[config.mk]
export PLATFORM = asap7
export DESIGN_NAME = mdu_ctrl
export DESIGN_NICKNAME = d
export VERILOG_FILES = /design/src/rtl/mdu_ctrl_pkg.sv /design/src/rtl/mdu_arith.sv /design/src/rtl/mdu_ctrl.sv
export SDC_FILE = /design/constraint.sdc
export NUM_CORES = 2
export LEC_CHECK = 0
export BUFFER_PORTS_ARGS = -buffer_cell BUFx2_ASAP7_75t_R
export CORE_MARGIN = 1
export CORE_UTILIZATION = 54
export CORNER = WC
export CTS_BUF_LIST = BUFx4_ASAP7_75t_R
export DETAILED_ROUTE_END_ITERATION = 16
export PLACE_DENSITY = 0.72
export SLEW_MARGIN = 20
export SYNTH_ARGS = -nofsm -noshare
export SYNTH_HDL_FRONTEND = slang
export SYNTH_SLANG_ARGS = --single-unit
[constraint.sdc]
# times in ps, capacitances in fF
create_clock -name clk -period 15340 [get_ports clk]
set_clock_uncertainty 10 [all_clocks]
set_input_delay 0 -clock clk [delete_from_list [all_inputs] [get_ports clk]]
set_output_delay 0 -clock clk [all_outputs]
set_load 3 [all_outputs]
[src/rtl/mdu_ctrl_pkg.sv]
// rtl/mdu_ctrl_pkg.sv - shared CPU constants for the multiply/divide unit
//
// md_op encodings and default busy lengths, shared with the decoder.
// There are nine op names but only eight 3-bit codes, so MD_NONE aliases MD_MULT.
// This is harmless because MULT only acts together with start.
// A NONE code on an idle pipeline slot is always driven with start=0.
package mdu_ctrl_pkg;

  localparam logic [2:0] MD_MULT  = 3'd0;
  localparam logic [2:0] MD_NONE  = 3'd0;
  localparam logic [2:0] MD_MULTU = 3'd1;
  localparam logic [2:0] MD_DIV   = 3'd2;
  localparam logic [2:0] MD_DIVU  = 3'd3;
  localparam logic [2:0] MD_MTHI  = 3'd4;
  localparam logic [2:0] MD_MTLO  = 3'd5;
  localparam logic [2:0] MD_MFHI  = 3'd6;
  localparam logic [2:0] MD_MFLO  = 3'd7;

  localparam int MUL_CYCLES_DEF = 5;
  localparam int DIV_CYCLES_DEF = 10;

  // Ops that launch a multi-cycle operation when paired with start.
  function automatic logic is_md_start_op(input logic [2:0] op);
    return (op == MD_MULT) || (op == MD_MULTU) || (op == MD_DIV) || (op == MD_DIVU);
  endfunction

  function automatic logic is_md_div_op(input logic [2:0] op);
    return (op == MD_DIV) || (op == MD_DIVU);
  endfunction

endpackage

[src/rtl/mdu_arith.sv]
// rtl/mdu_arith.sv - combinational multiply/divide datapath for the MDU
//
// Ports:
//   op          in   3   MULT/MULTU/DIV/DIVU selects the operation
//   a, b        in  32   operands (rs, rt)
//   hi, lo      out 32   product[63:32]/[31:0], or remainder/quotient
//   div_by_zero out  1   DIV/DIVU with b == 0 (hi/lo are then don't-care)
module mdu_arith
  import mdu_ctrl_pkg::*;
(
  input  logic [2:0]  op,
  input  logic [31:0] a,
  input  logic [31:0] b,
  output logic [31:0] hi,
  output logic [31:0] lo,
  output logic        div_by_zero
);

  logic        signed_op;
  logic        a_neg;
  logic        b_neg;
  logic [31:0] a_mag;
  logic [31:0] b_mag;
  logic [63:0] prod_mag;
  logic [63:0] prod;
  logic [31:0] q_mag;
  logic [31:0] r_mag;
  logic [31:0] quot;
  logic [31:0] rem;

  // Signed operations run on magnitudes and fix the signs afterwards.
  // As a result, 0x80000000 / -1 wraps to 0x80000000 with no special case.
  // Truncation toward zero comes from the unsigned divide on the magnitudes.
  // The remainder takes the sign of the dividend.
  always_comb begin
    signed_op   = (op == MD_MULT) || (op == MD_DIV);
    a_neg       = signed_op & a[31];
    b_neg       = signed_op & b[31];
    a_mag       = a_neg ? (32'd0 - a) : a;
    b_mag       = b_neg ? (32'd0 - b) : b;

    prod_mag    = {32'd0, a_mag} * {32'd0, b_mag};
    prod        = (a_neg ^ b_neg) ? (64'd0 - prod_mag) : prod_mag;

    div_by_zero = is_md_div_op(op) && (b == 32'd0);
    q_mag       = 32'd0;
    r_mag       = 32'd0;
    if (b_mag != 32'd0) begin
      q_mag = a_mag / b_mag;
      r_mag = a_mag % b_mag;
    end
    quot        = (a_neg ^ b_neg) ? (32'd0 - q_mag) : q_mag;
    rem         = a_neg ? (32'd0 - r_mag) : r_mag;

    if (is_md_div_op(op)) begin
      hi = rem;
      lo = quot;
    end else begin
      hi = prod[63:32];
      lo = prod[31:0];
    end
  end

endmodule

[src/rtl/mdu_ctrl.sv]
// rtl/mdu_ctrl.sv - multiply/divide unit control: FSM, busy counter, HI/LO
//
// Ports:
//   clk, reset   in   1   rising-edge clock, synchronous active-high reset
//   start        in   1   E-stage MULT/MULTU/DIV/DIVU issue strobe
//   md_op        in   3   MDU operation code (mdu_ctrl_pkg encodings)
//   rs_val       in  32   forwarded rs operand
//   rt_val       in  32   forwarded rt operand
//   d_md_use     in   1   D-stage instruction uses the MDU
//   busy         out  1   multi-cycle operation in progress
//   stall_req    out  1   freeze PC/IF-ID and bubble ID-EX
//   md_rd        out 32   HI for MFHI, LO for MFLO, else 0
module mdu_ctrl
  import mdu_ctrl_pkg::*;
#(
  parameter int MUL_CYCLES = MUL_CYCLES_DEF,
  parameter int DIV_CYCLES = DIV_CYCLES_DEF
) (
  input  logic        clk,
  input  logic        reset,
  input  logic        start,
  input  logic [2:0]  md_op,
  input  logic [31:0] rs_val,
  input  logic [31:0] rt_val,
  input  logic        d_md_use,
  output logic        busy,
  output logic        stall_req,
  output logic [31:0] md_rd
);

  localparam int MAX_CYCLES = (DIV_CYCLES > MUL_CYCLES) ? DIV_CYCLES : MUL_CYCLES;
  localparam int CNT_W      = $clog2(MAX_CYCLES + 1);

  localparam logic [CNT_W-1:0] MUL_CNT = CNT_W'(MUL_CYCLES);
  localparam logic [CNT_W-1:0] DIV_CNT = CNT_W'(DIV_CYCLES);
  localparam logic [CNT_W-1:0] CNT_ONE = CNT_W'(1);

  localparam logic [1:0] ST_IDLE = 2'd0;
  localparam logic [1:0] ST_MUL  = 2'd1;
  localparam logic [1:0] ST_DIV  = 2'd2;

  logic [1:0]       state;
  logic [CNT_W-1:0] cnt;
  logic [31:0]      hi_q;
  logic [31:0]      lo_q;
  logic [2:0]       op_q;
  logic [31:0]      a_q;
  logic [31:0]      b_q;

  logic [31:0]      res_hi;
  logic [31:0]      res_lo;
  logic             res_dbz;

  // The arithmetic runs on the latched operands.
  // The result therefore stays stable for the whole busy window.
  // It is committed only on the final busy cycle.
  mdu_arith u_arith (
    .op          (op_q),
    .a           (a_q),
    .b           (b_q),
    .hi          (res_hi),
    .lo          (res_lo),
    .div_by_zero (res_dbz)
  );

  always_ff @(posedge clk) begin
    if (reset) begin
      state <= ST_IDLE;
      cnt   <= '0;
      hi_q  <= 32'd0;
      lo_q  <= 32'd0;
      op_q  <= MD_NONE;
      a_q   <= 32'd0;
      b_q   <= 32'd0;
    end else begin
      case (state)
        ST_IDLE: begin
          if (start && is_md_start_op(md_op)) begin
            op_q  <= md_op;
            a_q   <= rs_val;
            b_q   <= rt_val;
            cnt   <= is_md_div_op(md_op) ? DIV_CNT : MUL_CNT;
            state <= is_md_div_op(md_op) ? ST_DIV : ST_MUL;
          end else if (md_op == MD_MTHI) begin
            hi_q <= rs_val;
          end else if (md_op == MD_MTLO) begin
            lo_q <= rs_val;
          end
        end
        ST_MUL, ST_DIV: begin
          // Start and MTHI/MTLO are deliberately ignored here.
          // The pipeline stall keeps them from arriving while busy.
          cnt <= cnt - CNT_ONE;
          if (cnt == CNT_ONE) begin
            state <= ST_IDLE;
            if (!res_dbz) begin
              hi_q <= res_hi;
              lo_q <= res_lo;
            end
          end
        end
        default: state <= ST_IDLE;
      endcase
    end
  end

  always_comb begin
    busy      = (state == ST_MUL) || (state == ST_DIV);
    stall_req = d_md_use & (start | busy);
    md_rd     = 32'd0;
    if (md_op == MD_MFHI) begin
      md_rd = hi_q;
    end else if (md_op == MD_MFLO) begin
      md_rd = lo_q;
    end
  end

endmodule

==> impl_summary.md <==
STA
The remaining max-slew budget at the tightest pin is 17.6%. The portion of the clock cycle consumed by the worst path in the final layout is between 90 and 100%. The count of pins over their slew limit is 0.

The actual slew at the worst max-slew pin is ~260 ps. The final setup violation count is 0. The smallest clock period supported by the final layout is computed as roughly 15000 ps.

The setup TNS is 0 ps. The achievable clock frequency is 66.6 MHz. The final hold violation count is 0. Setup repair after global routing left no endpoint under its margin.

Worst setup path
The required time at the worst-slack endpoint is between 15000 and 20000 ps. In this run the critical register-to-register path is captured at hi_q[21]. The depth of the worst register-to-register path is 241. STA classifies the critical path endpoint as a flip-flop. The reg-to-reg critical path startpoint is b_q[31]. The sum of buffers and inverters on the critical path is 16. The kind of critical path is flip-flop to flip-flop. The signal arrival time at the worst endpoint is approximately 15000 ps. The beginning of the critical path is b_q[31]. On the critical path the largest part of the delay comes from compound AO/OA/AOI/OAI gates. The worst register-to-register path has a setup slack of between 300 and 400 ps. For this design, the slowest cell found on the critical path is AO222x2. By instance count, the cell type seen most on the critical path is XNOR2x2.

On the worst path, the slowest cell contributes a delay of ~120 ps. The nature of the critical path startpoint is a flip-flop. The largest fanout on the critical path is 33.

Die
From left edge to right edge, the die measures between 50 and 60 um. The count of pins on the block boundary is about 110. The die covers between 2000 and 3000 um2. The number of placement rows is 190.

For this configuration, the core starts out at a cell density of between 50 and 60%. The vertical die dimension is 53.5 um. The floorplan step defined a core boundary enclosing about 2600 um2.

Layout
The most common cell after layout, fill and taps aside is INVx1. The growth of design area from synthesis to finish is 0.210%. The fraction of final layout cells sized beyond drive strength 1 is between 40% and 50%.

In the final design database the tool counted between 10000 and 15000 nets. The repair_antennas step left the layout with diodes totalling 0. The number of standard cells in the final layout excluding fillers is 13333. Leaving out fill and tap cells, the most frequent cells in the layout are 1678 x INVx1, 1438 x XNOR2x2, 1334 x AND2x2, 996 x NAND2x1, 872 x FAx1.

Detailed routing
The remaining design rule violation count is 0. In this run the remaining antenna-violating nets after routing total 0. The pre-antenna-repair detailed-routing pass consisted of 6 iterations. The detailed-route wire length is ~45000 um. The overall via count from detail_route is 120166.

In this run, the number of DRC markers left after iteration 0 of detailed routing was about 2800. Dividing the detail-routed via count by the number of cells gives 9.01. The average wire length per cell after detail routing is roughly 3.4 um.

Synth
The distinct cell type count of the synthesized netlist is 60. The fraction of the yosys area taken by sequential cells is between 2 and 3%. The synthesized design spends more area on one cell type than any other, namely XNOR2x2. For this run, the leading register cell type out of synthesis is DFFHQNx1. The area of the mapped netlist is ~1400 um2.

In the synthesized netlist, the number of instances is 12936. After synthesis, the cell types taking the most area are XNOR2x2 16%, FAx1 12%, AND2x2 8.1%. The flip-flop and latch count after synthesis is 137. Counting flops with an async set or reset pin after synthesis yields a share of 0%. The number of warning messages in the yosys log is 1. The number of nets handed over by synthesis was around 14000.

The share of the synthesized area in the top cell type is between 10% and 20%. After synthesis, the mean cell area works out to ~0.11 um2.

Clocking
The clock input transition at the sequential cells of the worst setup and hold paths is 47 ps. No sink is reached through more buffers than the 2 on the longest clock path. The CTS tree is built. The latest clock arrival within the worst-skew pair is about 140 ps.

Clock tree synthesis inserted a total of 17 buffers. The number of clock sinks is ~140. The H-tree generated during clock tree synthesis spans 4 levels. The root buffer cell is BUFx4.

Placement
The cell total after placement is 12963. The count of input and output buffers is roughly 100. The final HPWL from detailed placement is around 35000 um. The congestion estimate from routability-driven global placement came to slightly below 0.7.

Flow run
Max-cap violations in this run came to 0.

Worst hold path
The startpoint of the worst hold path is rs_val[11]. The worst hold path terminates at lo_q[11]. The number of cells on the worst hold path is 7. The path category of the worst min-delay check is input pin to flip-flop.

Outcome
The flow ran to the end, and the final reports show no timing, DRC or antenna violations.

Global route
The via count of the first global-routing pass was approximately 110k. Entering global routing, the biggest net connects 73 pins. Global routing consumed, over all layers together, around 18% of the routing resources. The global-route congestion overflow total is 0. The first global-routing pass estimated ~64000 um of wire.
metrics by stage:
stage | utilization [%] | instance area, um2 | setup WS [ps] | hold WS (ps)
after floorplan | - | 1430 | 2616 | 4.79
after global placement | 53.2 | 1400 | 468 | 45.8
after detailed placement | 53.2 | 1400 | 229 | 46.0
after CTS | 54.2 | 1430 | 193 | 0.447
after global routing | 54.4 | 1440 | 15.6 | 2.38
final | 54.4 | 1440 | 320 | 9.91
registers in the layout, indices dropped and copies added, names as in the netlist:
name and count:
lo_q 32, a_q 32, op_q 3, cnt 4, b_q 32, state 2, hi_q 32
metal layers:
metal  wire length, um  global-route usage, %
M2               12800                   38.4
M3               21000                   36.1
M4                8140                   7.68
M5                2490                   6.15
M6                 125                  0.332
M7                 118                  0.387
cell type report:
cell class                      count  area, um2
Clock buffer                       17       1.74
Sequential cell                   137       40.0
Timing Repair Buffer              670       53.9
Multi-Input combinational cell  10239       1250
Clock inverter                     15       3.47
Fill cell                       13718       1200
Tap cell                          572       16.7
Inverter                         1683       73.8
what timing repair did:
item / CTS / global route
setup buffers: 0 / 10
endpoints found under the setup margin: 0 / 53
hold endpoints to repair: 137 / 11
gates resized for setup: 0 / 5
hold buffers: 298 / 10
kinds of logic (layout without fill, tap and decap cells):
family	Yosys count	count (layout)	share of synthesized area (%)
xor gates and xnor gates	1699	1699	19.0
DFF	137	137	2.79
and+or+nand+nor	4423	4423	28.3
buffers and inverters	2561	2385	10.2
AOI/OAI and AO/OA	2749	2750	22.7
adders and majority gates	1367	1367	16.9
worst max path at each step:
stage / slack [ps] / end / depth (start not counted)
after CTS: 193 / hi_q[27] / 238
after floorplan: 2616 / hi_q[29] / 266
after global placement: 468 / hi_q[27] / 238
after detailed placement: 229 / hi_q[27] / 238
final: 320 / hi_q[21] / 241
after global routing: 16 / hi_q[21] / 242
worst register-to-register path, delay by kind of cell (launching register included):
kind,cells,stage delay (ps)
AOI/OAI and AO/OA,97,5834
and+or+nand+nor,89,5565
xor gates and xnor gates,33,2050
buffers and inverters,16,1046
adders and majority gates,6,413
DFF,1,81
cells in the mapped netlist, types with 137 or more instances:
library cell	instances
INVx1	1683
XNOR2x2	1438
AND2x2	1334
NAND2x1	996
FAx1	872
AO21x1	740
BUFx2	619
OA21x2	609
MAJx2	495
AND3x1	462
NOR2x1	413
OR3x1	379
OR2x2	297
OA211x2	275
XOR2x2	234
AOI21x1	233
OAI21x1	225
AND4x1	153
DFFHQNx1	137
Power is left out: the tool's default activity adds up to more than one toggle a clock period on the data nets, which glitch-free logic cannot reach.
